--- src/rtl/ipsxb_fft_peak_search_if.sv ---
// FFT output stream as seen by the peak search: packed re/im lanes, frame end,
// and the bin-index / block-exponent sideband. No back-pressure on this stream.
interface ipsxb_fft_peak_search_if #(
  parameter int DATAOUT_WIDTH = 16,
  parameter int USER_WIDTH    = 24
);
  logic                       tvalid;
  logic [2*DATAOUT_WIDTH-1:0] tdata;
  logic                       tlast;
  logic [USER_WIDTH-1:0]      tuser;

  modport master (output tvalid, tdata, tlast, tuser);
  modport slave  (input  tvalid, tdata, tlast, tuser);
endinterface

--- src/rtl/ipsxb_fft_peak_search.sv ---
// Per-frame peak search on FFT output: power per bin, windowed maximum,
// frame-integrity checking, and a one-cycle result strobe per frame.
module ipsxb_fft_peak_search #(
  parameter int LOGS_FFT_LEN  = 13,
  parameter int DATA_WIDTH    = 11,
  parameter int DATAOUT_WIDTH = 16,
  parameter int USER_WIDTH    = 24,
  parameter int MIN_BIN       = 1,
  parameter int MAX_BIN       = 4095
) (
  input  logic                    i_aclk,
  input  logic                    i_areset,
  input  logic                    i_aclken,
  ipsxb_fft_peak_search_if.slave  s_axis,
  output logic                    o_peak_valid,
  output logic [LOGS_FFT_LEN-1:0] o_peak_index,
  output logic [2*DATA_WIDTH-1:0] o_peak_power,
  output logic [7:0]              o_blk_exp,
  output logic                    o_frame_err,
  output logic [15:0]             o_frame_cnt
);
  localparam int SQ_W  = 2*DATA_WIDTH-1;
  localparam int PWR_W = 2*DATA_WIDTH;
  localparam logic [LOGS_FFT_LEN-1:0] LAST_BEAT = '1;
  localparam logic [LOGS_FFT_LEN-1:0] WIN_LO    = LOGS_FFT_LEN'(MIN_BIN);
  localparam logic [LOGS_FFT_LEN-1:0] WIN_HI    = LOGS_FFT_LEN'(MAX_BIN);

  // Square of a signed component; the top bit of the full product is always 0.
  function automatic logic [SQ_W-1:0] f_square(input logic signed [DATA_WIDTH-1:0] x);
    logic signed [PWR_W-1:0] xe;
    logic signed [PWR_W-1:0] prod;
    xe   = PWR_W'(x);
    prod = xe * xe;
    return prod[SQ_W-1:0];
  endfunction

  function automatic logic [PWR_W-1:0] f_power(input logic [SQ_W-1:0] a,
                                               input logic [SQ_W-1:0] b);
    return PWR_W'(a) + PWR_W'(b);
  endfunction

  logic [LOGS_FFT_LEN-1:0] r_beat_cnt;
  logic                    r_frm_err;

  logic                    r_vld_p0, r_vld_p1, r_vld_p2;
  logic                    r_last_p0, r_last_p1, r_last_p2;
  logic                    r_err_p0, r_err_p1, r_err_p2;

  logic signed [DATA_WIDTH-1:0] r_re_p0, r_im_p0;
  logic [SQ_W-1:0]              r_sqre_p1, r_sqim_p1;
  logic [PWR_W-1:0]             r_pwr_p2;
  logic [LOGS_FFT_LEN-1:0]      r_idx_p0, r_idx_p1, r_idx_p2;
  logic [7:0]                   r_exp_p0, r_exp_p1, r_exp_p2;

  logic                    r_have;
  logic [PWR_W-1:0]        r_run_max;
  logic [LOGS_FFT_LEN-1:0] r_run_idx;

  logic [LOGS_FFT_LEN-1:0] w_in_idx;
  logic                    w_beat_err;
  logic                    w_in_win;
  logic                    w_take;
  logic                    w_eof;
  logic [PWR_W-1:0]        w_max_nxt;
  logic [LOGS_FFT_LEN-1:0] w_idx_nxt;

  assign w_in_idx   = s_axis.tuser[LOGS_FFT_LEN-1:0];
  // Out-of-order bin, early tlast, or a full frame with no tlast.
  assign w_beat_err = (w_in_idx != r_beat_cnt) ||
                      (s_axis.tlast ? (r_beat_cnt != LAST_BEAT) : (r_beat_cnt == LAST_BEAT));

  assign w_in_win  = r_vld_p2 && (r_idx_p2 >= WIN_LO) && (r_idx_p2 <= WIN_HI);
  assign w_take    = w_in_win && (!r_have || (r_pwr_p2 > r_run_max));
  assign w_max_nxt = w_take ? r_pwr_p2 : r_run_max;
  assign w_idx_nxt = w_take ? r_idx_p2 : r_run_idx;
  assign w_eof     = r_vld_p2 && r_last_p2;

  always_ff @(posedge i_aclk) begin
    if (i_areset) begin
      r_beat_cnt   <= '0;
      r_frm_err    <= 1'b0;
      r_vld_p0     <= 1'b0;
      r_vld_p1     <= 1'b0;
      r_vld_p2     <= 1'b0;
      r_last_p0    <= 1'b0;
      r_last_p1    <= 1'b0;
      r_last_p2    <= 1'b0;
      r_err_p0     <= 1'b0;
      r_err_p1     <= 1'b0;
      r_err_p2     <= 1'b0;
      r_have       <= 1'b0;
      r_run_max    <= '0;
      r_run_idx    <= '0;
      o_peak_valid <= 1'b0;
      o_peak_index <= '0;
      o_peak_power <= '0;
      o_blk_exp    <= '0;
      o_frame_err  <= 1'b0;
      o_frame_cnt  <= '0;
    end else if (i_aclken) begin
      // S1: frame tracking on the input side
      r_vld_p0  <= s_axis.tvalid;
      r_last_p0 <= s_axis.tvalid & s_axis.tlast;
      r_err_p0  <= r_frm_err | w_beat_err;
      if (s_axis.tvalid) begin
        r_beat_cnt <= s_axis.tlast ? '0 : r_beat_cnt + LOGS_FFT_LEN'(1);
        r_frm_err  <= ~s_axis.tlast & (r_frm_err | w_beat_err);
      end
      // S2
      r_vld_p1  <= r_vld_p0;
      r_last_p1 <= r_last_p0;
      r_err_p1  <= r_err_p0;
      // S3
      r_vld_p2  <= r_vld_p1;
      r_last_p2 <= r_last_p1;
      r_err_p2  <= r_err_p1;
      // Search and result: the frame end publishes the max including its own beat.
      o_peak_valid <= w_eof;
      if (w_eof) begin
        o_peak_index <= w_idx_nxt;
        o_peak_power <= w_max_nxt;
        o_blk_exp    <= r_exp_p2;
        o_frame_err  <= r_err_p2;
        o_frame_cnt  <= o_frame_cnt + 16'd1;
        r_have       <= 1'b0;
        r_run_max    <= '0;
        r_run_idx    <= '0;
      end else if (w_take) begin
        r_have       <= 1'b1;
        r_run_max    <= w_max_nxt;
        r_run_idx    <= w_idx_nxt;
      end
    end
  end

  always_ff @(posedge i_aclk) begin
    if (i_aclken) begin
      // S1
      r_re_p0   <= s_axis.tdata[DATA_WIDTH-1:0];
      r_im_p0   <= s_axis.tdata[DATAOUT_WIDTH +: DATA_WIDTH];
      r_idx_p0  <= w_in_idx;
      r_exp_p0  <= s_axis.tuser[USER_WIDTH-1 -: 8];
      // S2
      r_sqre_p1 <= f_square(r_re_p0);
      r_sqim_p1 <= f_square(r_im_p0);
      r_idx_p1  <= r_idx_p0;
      r_exp_p1  <= r_exp_p0;
      // S3
      r_pwr_p2  <= f_power(r_sqre_p1, r_sqim_p1);
      r_idx_p2  <= r_idx_p1;
      r_exp_p2  <= r_exp_p1;
    end
  end
endmodule

--- src/flat_wrapper.sv ---
// flat-port wrapper written by rule: the top's interface ports become plain ports
module ipsxb_fft_peak_search_flat 
#(
  parameter int LOGS_FFT_LEN  = 13,
  parameter int DATA_WIDTH    = 11,
  parameter int DATAOUT_WIDTH = 16,
  parameter int USER_WIDTH    = 24,
  parameter int MIN_BIN       = 1,
  parameter int MAX_BIN       = 4095
)
  (i_aclk, i_areset, i_aclken, o_peak_valid, o_peak_index, o_peak_power, o_blk_exp, o_frame_err, o_frame_cnt, s_axis_tvalid, s_axis_tdata, s_axis_tlast, s_axis_tuser);
  ipsxb_fft_peak_search_if #(.DATAOUT_WIDTH(DATAOUT_WIDTH), .USER_WIDTH(USER_WIDTH)) s_axis_i ();
  input  logic i_aclk;
  input  logic i_areset;
  input  logic i_aclken;
  output logic o_peak_valid;
  output logic [LOGS_FFT_LEN-1:0] o_peak_index;
  output logic [2*DATA_WIDTH-1:0] o_peak_power;
  output logic [7:0] o_blk_exp;
  output logic o_frame_err;
  output logic [15:0] o_frame_cnt;
  input wire logic [$bits(s_axis_i.tvalid)-1:0] s_axis_tvalid;
  input wire logic [$bits(s_axis_i.tdata)-1:0] s_axis_tdata;
  input wire logic [$bits(s_axis_i.tlast)-1:0] s_axis_tlast;
  input wire logic [$bits(s_axis_i.tuser)-1:0] s_axis_tuser;
  assign s_axis_i.tvalid = s_axis_tvalid;
  assign s_axis_i.tdata = s_axis_tdata;
  assign s_axis_i.tlast = s_axis_tlast;
  assign s_axis_i.tuser = s_axis_tuser;
  ipsxb_fft_peak_search #(.LOGS_FFT_LEN(LOGS_FFT_LEN), .DATA_WIDTH(DATA_WIDTH), .DATAOUT_WIDTH(DATAOUT_WIDTH), .USER_WIDTH(USER_WIDTH), .MIN_BIN(MIN_BIN), .MAX_BIN(MAX_BIN)) u_core (.i_aclk(i_aclk), .i_areset(i_areset), .i_aclken(i_aclken), .s_axis(s_axis_i), .o_peak_valid(o_peak_valid), .o_peak_index(o_peak_index), .o_peak_power(o_peak_power), .o_blk_exp(o_blk_exp), .o_frame_err(o_frame_err), .o_frame_cnt(o_frame_cnt));
endmodule
--- config.mk ---
export PLATFORM = ihp-sg13g2
export DESIGN_NAME = ipsxb_fft_peak_search_flat
export DESIGN_NICKNAME = d
export VERILOG_FILES = /design/src/rtl/ipsxb_fft_peak_search_if.sv /design/src/rtl/ipsxb_fft_peak_search.sv /design/src/flat_wrapper.sv
export SDC_FILE = /design/constraint.sdc
export NUM_CORES = 1
export LEC_CHECK = 0
export ABC_AREA = 1
export BUFFER_PORTS_ARGS = -buffer_cell sg13g2_buf_2
export CAP_MARGIN = 10
export CORE_AREA = 18 18 335 338
export DETAILED_ROUTE_END_ITERATION = 8
export DIE_AREA = 0 0 353 356
export PLACE_DENSITY = 0.54
export SYNTH_ARGS = -nofsm -noshare
export SYNTH_HDL_FRONTEND = slang
export SYNTH_SLANG_ARGS = --single-unit
--- constraint.sdc ---
create_clock -name i_aclk -period 3.2 [get_ports i_aclk]
set_clock_uncertainty 0.1 [all_clocks]
set_input_delay 0.16 -clock i_aclk [delete_from_list [all_inputs] [get_ports i_aclk]]
set_output_delay 0.16 -clock i_aclk [all_outputs]
set_load 0.005 [all_outputs]
==> summary.md, run 1 <==
| Metric | Value |
|---|---|
| Initial Util | `0.396` |
| Leak Pwr | `between 3 and 4 µW` |
| CTS tree | `built` |
| Syn Area/Cell | `roughly 13 µm²` |
| Row count | `84` |
| Worst-Margin Slew | `~0.51 ns` |
| Clock transition at path regs | `0.03 ns` |
| Worst VDD drop | `0.0104 V` |
| CP Class | `flop to flop` |
| RePlAce Congestion | `0.483` |
| Fmax | `0.343 GHz` |
| Worst setup endpoint | `u_core.r_sqre_p1[18]` |
| Final Max Tran Viols | `0` |
| CTS Buffer Depth | `3` |
| Mapped cell area | `39700 µm²` |
| Post-synth top area share | `0.329` |
| # diodes | `0` |
| Hold Crit Class | `input pin to flop` |
| First-pass GRT wire length | `around 120000 µm` |
| Pins over their fanout limit | `0` |
| Worst EP required | `~3.3 ns` |
| Clock Latency Late Sink | `0.29 ns` |
| Die ar. | `126000 µm²` |
| Gate Count Post-Synth | `3140` |
| GRT Total Usage | `0.0736` |
| Chip Height | `roughly 360 µm` |
| FF-to-FF setup slack | `0.28 ns` |
| DPL Wire Length | `58300 µm` |
| Max transition margin | `0.796` |
| Final #Nets | `~3.7k` |
| Total I/O pin count | `122` |
| Crit path from | `u_core.r_re_p0[7]` |
| Setup crit end kind | `flop` |
| Largest net degree at the start of global routing | `9` |
| Tcrit/Tclk final | `0.912` |
| Placed Cells | `between 3k and 4k` |
| Clock root cell | `buf_16` |
| Reg area | `~13000 µm²` |
| WL final | `71400 µm` |
| Startpoint types | `flop` |
| Ys Warns | `1` |
| Area Growth Syn to Fin | `13.8%` |
| Tap Count | `0` |
| Reg2reg end | `u_core.r_sqre_p1[18]` |
| CTS sink count | `267` |
| Status | `completed` |
| Setup Viol. Count Final | `0` |
| Iter 0 DRT Violations | `809` |
| Pwr dens | `342 nW/µm²` |
| Synthesis-stage register bit count | `267` |
| Fin Setup TNS | `0 ns` |
| DRT antenna net count | `0` |
| Fill cell count | `between 6k and 7k` |
| Initial antenna violation count | `0` |
| Hold WS | `0.137 ns` |
| Die width | `353 µm` |
| R2R depth | `26` |
| Post-route minimum period | `2.92 ns` |
| Area of the multi-input gates | `22100 µm²` |
| H-tree Lvls | `3` |
| Synth area leaders | `dfrbpq_1, nand2_1, xnor2_1, nor2_1, a21oi_1` |
| Routed WL per cell | `19.4 µm` |
| Synth unique cells | `39` |
| Hold Crit Depth | `3` |
| Avg Vias per Cell | `5.28` |
| RR Startpoint | `u_core.r_re_p0[7]` |
| Post-synthesis sequential area ratio | `0.329` |
| CP max FO | `6` |
| Remaining DRCs | `0` |
| Finished Layout Cells | `roughly 3.7k` |
| Fin. Hold Viols | `0` |
| Buffers on Ports | `around 110` |
| Max cap viols | `0` |
| Vias | `~19k` |
| Vias in the first global route | `19.6k` |
| Global route overflow | `0` |
| Share of cells above drive strength 1 | `0.135` |
| Cts bufs inserted | `43` |
| Core area | `100000 µm²` |
| Arrival @ worst endpoint | `2.96 ns` |
| Yosys top cell by area | `dfrbpq_1` |
| Length of the first detailed-routing pass in iterations | `7` |
## layout make-up
class,count,share of cell area
clock buffer,50,0.0502
inverter,409,0.0527
multi-input combinational,2320,0.488
sequential,267,0.290
tie,267,0.0429
timing repair buffer,367,0.0766
## kinds of logic after synthesis
group                     after synthesis  share of synthesized area
buffers and inverters                 552                      0.117
other                                   1                   0.000183
DFF                                   267                      0.329
xor gates and xnor gates              307                      0.112
AOI/OAI and AO/OA                     518                      0.126
and+or+nand+nor                      1484                      0.310
muxes                                  11                    0.00507
## cell usage in the layout (no fill, tap or decap), types with 23 or more instances in the layout
cell type / instances
nand2_2: 166
a21oi_2: 29
nand2b_1: 58
xnor2_1: 212
dfrbpq_1: 249
inv_2: 31
nand2_1: 560
inv_1: 364
nand3_1: 195
buf_2: 131
tiehi: 267
o21ai_1: 195
nor3_1: 37
a22oi_1: 57
and2_1: 27
nor2b_1: 42
nor2_1: 327
a21oi_1: 220
buf_16: 50
nor2_2: 23
dlygate4sd3_1: 46
xor2_1: 95
buf_1: 174
## worst min path at each step
stage / slack (ns) / from / end
2_1_floorplan: 0.16 / u_core.r_run_idx[12] / u_core.r_run_idx[12]
3_3_place_gp: 0.17 / u_core.r_run_idx[12] / u_core.r_run_idx[12]
3_5_place_dp: 0.18 / u_core.r_run_idx[12] / u_core.r_run_idx[12]
4_1_cts: 0.11 / s_axis_tvalid / u_core.r_vld_p0
5_1_grt: 0.15 / u_core.r_err_p1 / u_core.r_err_p2
6_report: 0.14 / s_axis_tvalid / u_core.r_vld_p0
## per-stage QoR
stage / instance area, µm² / utilization / power [µW] / worst slack (ns)
3_5_place_dp: 41600 / 0.414 / 12000 / 0.0937
3_3_place_gp: 41600 / 0.414 / 11900 / 0.206
2_1_floorplan: 41700 / - / 10900 / 0.615
4_1_cts: 44700 / 0.445 / 15500 / 0.0693
5_1_grt: 45200 / 0.450 / 16600 / -0.0242
6_report: 45200 / 0.450 / 15500 / 0.281
## per-layer routing
metal / GRT usage / part of all wire / vias to the layer above / wire length, µm
Metal1: - / - / 10907 / -
Metal2: 0.175 / 0.53 / 8297 / 37900
Metal3: 0.123 / 0.45 / 215 / 32300
Metal4: 0.000979 / 0.017 / 2 / 1200
Metal5: 0 / 0.000014 / - / 1
## report_power, final
group	internal (µW)	switching, µW
Combinational	2840	3880
Clock	2270	1100
Sequential	5120	247
## registers in the layout, summed over array words and instances (netlist names), 11 cells and up
register             count
u_core.r_pwr_p2         22
u_core.r_idx_p2         13
u_core.r_run_max        22
u_core.o_frame_cnt      16
u_core.r_sqre_p1        20
u_core.r_sqim_p1        20
u_core.r_run_idx        13
u_core.o_peak_power     22
u_core.r_idx_p1         13
u_core.r_re_p0          11
u_core.r_idx_p0         13
u_core.o_peak_index     13
u_core.r_beat_cnt       13
u_core.r_im_p0          11
## what timing repair did
item                                   4_1_cts  5_1_grt
gates resized for setup                      0       58
setup endpoints to repair                    0       14
hold buffers                                46        0
endpoints found under the hold margin       47        0
setup buffers                                0       46
## Yosys cell counts (all sizes together)
cell      n
nand2   726
a221oi    3
nand4     9
o21ai   195
xnor2   212
nand3   195
a21o     14
a22oi    57
dfrbpq  267
nand3b   12
buf     143
nor2    350
and3      2
or2       2
nor4      5
xor2     95
mux2     11
inv     409
a21oi   249
nor2b    46
tiehi     1
and2     28
nand2b   71
nor3     38
## critical path, stage by stage, from the launching register on
cell and delay [ns]:
dfrbpq_2 0.23, nand2_2 0.16, o21ai_1 0.19, xnor2_1 0.25, buf_1 0.13, nand3_1 0.08
nand3_1 0.07, nand3_1 0.16, nand3_1 0.11, inv_2 0.04, a21oi_2 0.08, nand3_1 0.17
buf_1 0.11, nand3_1 0.05, nand3_1 0.13, nand2_2 0.07, nor2_2 0.04, nand2_2 0.04
nand2_2 0.07, nand2_2 0.05, nand2_2 0.06, nand2_2 0.05, nand2_2 0.06, nand2_2 0.05
nand3_1 0.09, buf_2 0.12, o21ai_1 0.04
Power figures use the tool's default switching activity.
==> run 2, diff against run 1 <==
Settings changed: CORE_AREA 18 18 335 338 to 17 17 334 337, DIE_AREA 0 0 353 356 to 0 0 351 354.
==> run 2 against run 1 <==
  * Worst hold slack worse by 0.042 ns
  * Clock-buffer cell count is 1 lower
  * First-iteration DRC count is 2.6% lower
  * Sequential power hardly changed
  * Wire length is 0.69% lower
  * Utilization is 0.10 points lower
  * Critical path depth is 2 lower
==> summary.md, run 2 (synthesis results as in run 1) <==
| Metric | Value |
|---|---|
| Fin. Hold Viols | `0 (unchanged)` |
| WL final | `70900 µm (-0.69%)` |
| Leak Pwr | `3.65 µW (+0.38%)` |
| Max transition margin | `0.880 (+0.0837)` |
| Global route overflow | `0 (unchanged)` |
| Vias in the first global route | `19.5k (-0.72%)` |
| DRT antenna net count | `0 (unchanged)` |
| Core area | `100000 µm² (unchanged)` |
| Metal2 wire length | `37200 µm (-1.7%)` |
| Worst-Margin Slew | `0.300 ns (-0.210 ns)` |
| Buffers on Ports | `108 (unchanged)` |
| Die width | `351 µm (-0.57%)` |
| First-pass GRT wire length | `115000 µm (-0.50%)` |
| Length of the first detailed-routing pass in iterations | `5 (-2)` |
| RR Startpoint | `u_core.r_im_p0[1]` |
| Final Max Tran Viols | `0 (unchanged)` |
| Tcrit/Tclk final | `0.911 (-0.00109)` |
| Cell mode on critical path | `nand3_1` |
| # diodes | `0 (unchanged)` |
| Worst hold start | `i_aclken` |
| Setup Viol. Count Final | `0 (unchanged)` |
| Iter 0 DRT Violations | `788 (-2.6%)` |
| CP Class | `flop to flop` |
| Routed WL per cell | `19.3 µm (-0.55%)` |
| Status | `completed` |
| Startpoint types | `flop` |
| DR WL Metal4 | `1200 µm (+0.75%)` |
| Reg area | `13100 µm² (about the same)` |
| Worst VDD drop | `0.0224 V (+120%)` |
| Chip Height | `354 µm (-0.56%)` |
| Unrepaired setup endpoints after global routing | `true` |
| CTS tree | `built` |
| Max cap viols | `0 (unchanged)` |
| Fmax | `0.343 GHz (+0.12%)` |
| Share of cells above drive strength 1 | `0.132 (-0.00335)` |
| Die ar. | `124000 µm² (-1.1%)` |
| Clock root cell | `buf_16` |
| Worst path buffer plus inverter count | `2 (-2)` |
| Post-route core utilization | `0.449 (-0.00101)` |
| CTS Buffer Depth | `3 (unchanged)` |
| Sequence of cells on the critical path | `nand2_2, xnor2_1, xnor2_1, xnor2_1, nand3b_1, buf_2, inv_1, nand3_1, nand2_1, nand2_1, nand2_2, nand2b_1, nand3_1, nand3_1, and2_1, a22oi_1, nand3_1, nand2_2, nand2_2, nand2_2, nand3_1, nand3_1, nand3_1, nand2_1` |
| Avg Vias per Cell | `5.26 (-0.27%)` |
| Largest net degree at the start of global routing | `9 (unchanged)` |
| Cell family with the largest share of critical-path delay | `simple AND/OR/NAND/NOR gates` |
| Fin Setup TNS | `0 ns (unchanged)` |
| Hold Crit Class | `input pin to flop` |
| Pins over their fanout limit | `0 (unchanged)` |
| GRT Total Usage | `0.0737 (+0.000141)` |
| Largest regs | `u_core.o_peak_power x22, u_core.r_pwr_p2 x22, u_core.r_run_max x22` |
| Most frequent cells in the layout | `nand2_1, inv_1, nor2_1` |
| Clock Latency Late Sink | `0.28 ns (about the same)` |
| Cts bufs inserted | `43 (unchanged)` |
| Initial antenna violation count | `0 (unchanged)` |
| H-tree Lvls | `3 (unchanged)` |
| DPL Wire Length | `58200 µm (-0.15%)` |
| Fill cell count | `6338 (-0.75%)` |
| RePlAce Congestion | `0.466 (-3.6%)` |
| Setup crit end kind | `flop` |
| Initial Util | `0.396 (unchanged)` |
| Arrival @ worst endpoint | `2.97 ns (about the same)` |
| Total I/O pin count | `122 (unchanged)` |
| Crit path from | `u_core.r_im_p0[1]` |
| Pwr dens | `341 nW/µm² (-0.20%)` |
| Area of the multi-input gates | `22000 µm² (-0.16%)` |
| CTS sink count | `267 (unchanged)` |
| Area Growth Syn to Fin | `13.5%` |
| Most common cell after layout, fill and taps aside | `nand2_1` |
| CP peak stage delay | `0.32 ns (+0.07 ns)` |
| Remaining DRCs | `0 (unchanged)` |
| Tap Count | `0 (unchanged)` |
| Worst EP required | `3.25 ns (about the same)` |
| Routed wl Metal3 | `32400 µm (+0.35%)` |
| Post-route minimum period | `2.92 ns (-0.00349 ns)` |
| Critical path's slowest cell | `dfrbpq_1` |
| DR top layer | `Metal5` |
| Final #Nets | `3730 (-0.16%)` |
| CP max FO | `8 (+2)` |
| Vias | `19.3k (-0.41%)` |
| Row count | `84 (unchanged)` |
| Clock transition at path regs | `0.03 ns (about the same)` |
-- run 2: final cells by class --
class	instances	share of cell area
tie	267	0.0430
clock buffer	49	0.0493
multi-input combinational	2320	0.488
inverter	409	0.0528
sequential	267	0.291
clock inverter	2	0.000362
timing repair buffer	361	0.0760
-- run 2: metal layers --
layer   up-vias  track usage
Metal5        -            0
Metal4        3     0.000571
Metal3      228        0.127
Metal2     8226        0.171
Metal1    10885            -
-- run 2: worst reg2reg max path, stage delays in order, from the launching register on --
cell	delay, ns
dfrbpq_1	0.32
nand2_2	0.17
xnor2_1	0.14
xnor2_1	0.16
xnor2_1	0.14
nand3b_1	0.18
buf_2	0.14
inv_1	0.04
nand3_1	0.10
nand2_1	0.06
nand2_1	0.08
nand2_2	0.05
nand2b_1	0.07
nand3_1	0.06
nand3_1	0.15
and2_1	0.11
a22oi_1	0.15
nand3_1	0.15
nand2_2	0.08
nand2_2	0.05
nand2_2	0.03
nand3_1	0.08
nand3_1	0.06
nand3_1	0.09
nand2_1	0.04
-- run 2: path summary, 6_finish.rpt --
check	end	slack [ns]	depth (start not counted)
worst max-delay path	u_core.r_sqim_p1[18]	0.28	24
worst min-delay path	u_core.o_frame_cnt[0]	0.09	5
worst max register to register	u_core.r_sqim_p1[18]	0.28	24
worst min register to register	u_core.r_run_idx[12]	0.18	2
-- run 2: what timing repair did --
action / in CTS / in global routing
setup buffers: 0 / 39
gates resized for setup: 0 / 53
hold endpoints to repair: 48 / 0
hold buffers: 45 / 0
endpoints found under the setup margin: 0 / 14
-- run 2: stage by stage --
stage                     hold WS [ns]  instance area (µm²)  std cells  total power, µW  worst slack, ns
final                           0.0949                45100       3675            15400            0.285
after global routing            0.0837                45100       3675            16500          -0.0294
after CTS                       0.0303                44600       3636            15400           0.0858
after detailed placement         0.176                41600       3540            12000            0.107
after global placement           0.173                41600       3540            11900            0.237
after floorplan                  0.157                41700       3406            10900            0.615
-- run 2: power by group --
group	internal, µW	total (µW)	switching (µW)
clock	2230	3330	1100
sequential	5120	5360	244
combinational	2860	6690	3830
==> run 3, diff against run 2 <==
Settings changed: CTS_BUF_LIST from default to sg13g2_buf_8, RECOVER_POWER from default to 25.
==> run 3 against run 2 <==
  * Cell count is 0.14% higher
  * Clock-buffer cell count stayed put
  * Combinational power hardly changed
  * Non-clock buffer count is 3 higher
  * Critical endpoint is now u_core.r_sqre_p1[18]
==> summary.md, run 3 (synthesis results as in run 1) <==
| Metric | Value |
|---|---|
| Total I/O pin count | `122 (unchanged)` |
| CTS Buffer Depth | `3 (unchanged)` |
| Initial Util | `0.396 (unchanged)` |
| Max cap viols | `0 (unchanged)` |
| Setup Viol. Count Final | `0 (unchanged)` |
| Hold Crit Class | `input pin to flop` |
| Placed cell areas | `41600 µm² (unchanged)` |
| DPL Wire Length | `58200 µm (unchanged)` |
| CP max FO | `7 (-1)` |
| Post-route minimum period | `2.91 ns (-0.00834 ns)` |
| Pwr dens | `321 nW/µm² (-6.0%)` |
| RR Startpoint | `u_core.r_re_p0[10]` |
| Hold Crit Depth | `5 (unchanged)` |
| GRT Total Usage | `0.0739 (+0.000173)` |
| Worst EP required | `3.29 ns (+0.04 ns)` |
| Routed WL per cell | `19.3 µm (-0.16%)` |
| R2R depth | `27 (+13%)` |
| Tcrit/Tclk final | `0.908 (-0.00261)` |
| Final #Nets | `3734 (+0.11%)` |
| Max transition margin | `0.880 (about the same)` |
| Setup crit end kind | `flop` |
| RePlAce Congestion | `0.466 (unchanged)` |
| Critical path's slowest cell | `dfrbpq_2` |
| Status | `completed` |
| Fin Setup TNS | `0 ns (unchanged)` |
| H-tree Lvls | `3 (unchanged)` |
| Initial antenna violation count | `0 (unchanged)` |
| Global route overflow | `0 (unchanged)` |
| Clock root cell | `buf_8` |
| Iter 0 DRT Violations | `921 (+17%)` |
| Buffers on Ports | `108 (unchanged)` |
| Fin. Hold Viols | `0 (unchanged)` |
| Worst-Margin Slew | `0.302 ns (+0.00127 ns)` |
| Vias | `19.4k (+0.38%)` |
| Avg Vias per Cell | `5.28 (+0.24%)` |
| CP peak stage delay | `0.23 ns (-0.09 ns)` |
| Row count | `84 (unchanged)` |
| DRT antenna net count | `0 (unchanged)` |
| Tap Count | `0 (unchanged)` |
| CP Class | `flop to flop` |
| Fmax | `0.344 GHz (+0.29%)` |
| Pins over their fanout limit | `0 (unchanged)` |
| Length of the first detailed-routing pass in iterations | `5 (unchanged)` |
| Area Growth Syn to Fin | `10.7%` |
| Reg2reg end | `u_core.r_sqre_p1[18]` |
| Finished Cell Area | `44000 µm² (-2.4%)` |
| Leak Pwr | `3.68 µW (+0.55%)` |
| Fin worst setup slack | `0.293 ns (+0.00834 ns)` |
| Pre-CTS WS | `0.107 ns (unchanged)` |
| Fill cell count | `6479 (+2.2%)` |
| Remaining DRCs | `0 (unchanged)` |
| FF-to-FF setup slack | `0.29 ns (about the same)` |
| Arrival @ worst endpoint | `3.00 ns (+0.03 ns)` |
| Share of cells above drive strength 1 | `0.117 (-0.0149)` |
| Core area | `100000 µm² (unchanged)` |
| Vias in the first global route | `19.5k (-0.021%)` |
| Most frequent cells in the layout | `nand2_1, inv_1, nor2_1` |
| Clock transition at path regs | `0.04 ns (about the same)` |
| Largest net degree at the start of global routing | `9 (unchanged)` |
| Most common cell after layout, fill and taps aside | `nand2_1` |
| Final Max Tran Viols | `0 (unchanged)` |
| # diodes | `0 (unchanged)` |
| Startpoint types | `flop` |
| WL final | `70900 µm (about the same)` |
| Worst VDD drop | `0.0233 V (+4.3%)` |
| Hold EP | `u_core.o_peak_valid` |
| Worst hold start | `i_aclken` |
| First-pass GRT wire length | `115000 µm (about the same)` |
| Largest regs | `u_core.o_peak_power x22, u_core.r_pwr_p2 x22, u_core.r_run_max x22` |
| Cts bufs inserted | `44 (+2.3%)` |
| Chip Height | `354 µm (unchanged)` |
| Clock Latency Late Sink | `0.32 ns (+0.04 ns)` |
| Die ar. | `124000 µm² (unchanged)` |
| Die width | `351 µm (unchanged)` |
| CTS tree | `built` |
| CTS sink count | `267 (unchanged)` |
run 3: routing by layer:
layer	track usage	wire [µm]
Metal5	0	43
Metal4	0.000571	1260
Metal3	0.126	32200
Metal2	0.173	37400
run 3: how the worst max path moves through the flow:
stage / start / endpoint / slack [ns] / cells after the start
2_1_floorplan: u_core.r_im_p0[10] / u_core.r_sqim_p1[20] / 0.62 / 27
3_3_place_gp: u_core.r_re_p0[1] / u_core.r_sqre_p1[18] / 0.24 / 28
3_5_place_dp: u_core.r_im_p0[4] / u_core.r_sqim_p1[18] / 0.11 / 26
4_1_cts: u_core.r_im_p0[4] / u_core.r_sqim_p1[18] / 0.06 / 26
5_1_grt: u_core.r_im_p0[10] / u_core.r_sqim_p1[18] / -0.03 / 31
6_report: u_core.r_re_p0[10] / u_core.r_sqre_p1[18] / 0.29 / 27
run 3: report_power, final:
part           switching (µW)  internal, µW
clock network             922          1140
logic                    3840          2860
registers                 246          5110
run 3: area by class of cell:
type / count / area [µm²] / area share
multi-input cells: 2320 / 22000 / 0.501
flip-flops and latches: 267 / 13100 / 0.298
repair buffers: 364 / 3360 / 0.0763
inverters: 409 / 2380 / 0.0541
tie cells: 267 / 1940 / 0.0440
clock buffers: 49 / 1160 / 0.0263
clock inverters: 4 / 34.5 / 0.000783
run 3: critical path, delay by kind of cell, from the launching register on:
kind                   cells  cell delay, ns
AO/OA/AOI/OAI              2            0.14
XOR/XNOR                   7            1.03
buffers and inverters      4            0.37
flip-flops                 1            0.23
AND/OR/NAND/NOR           14            0.93
run 3: per-stage QoR:
| stage | util | hold slack, ns | instances | total power (µW) |
|---|---|---|---|---|
| after global routing | 0.438 | 0.0591 | 3680 | 15200 |
| after floorplan | - | 0.157 | 3406 | 10900 |
| after CTS | 0.434 | 0.0214 | 3638 | 14100 |
| after detailed placement | 0.414 | 0.176 | 3540 | 12000 |
| after global placement | 0.414 | 0.173 | 3540 | 11900 |
| final | 0.438 | 0.0936 | 3680 | 14100 |
run 3: what timing repair did:
action | 4_1_cts | 5_1_grt
endpoints found under the hold margin | 48 | 0
gates resized for setup | 0 | 59
setup endpoints to repair | 0 | 14
setup buffers | 0 | 42
hold buffers | 45 | 0
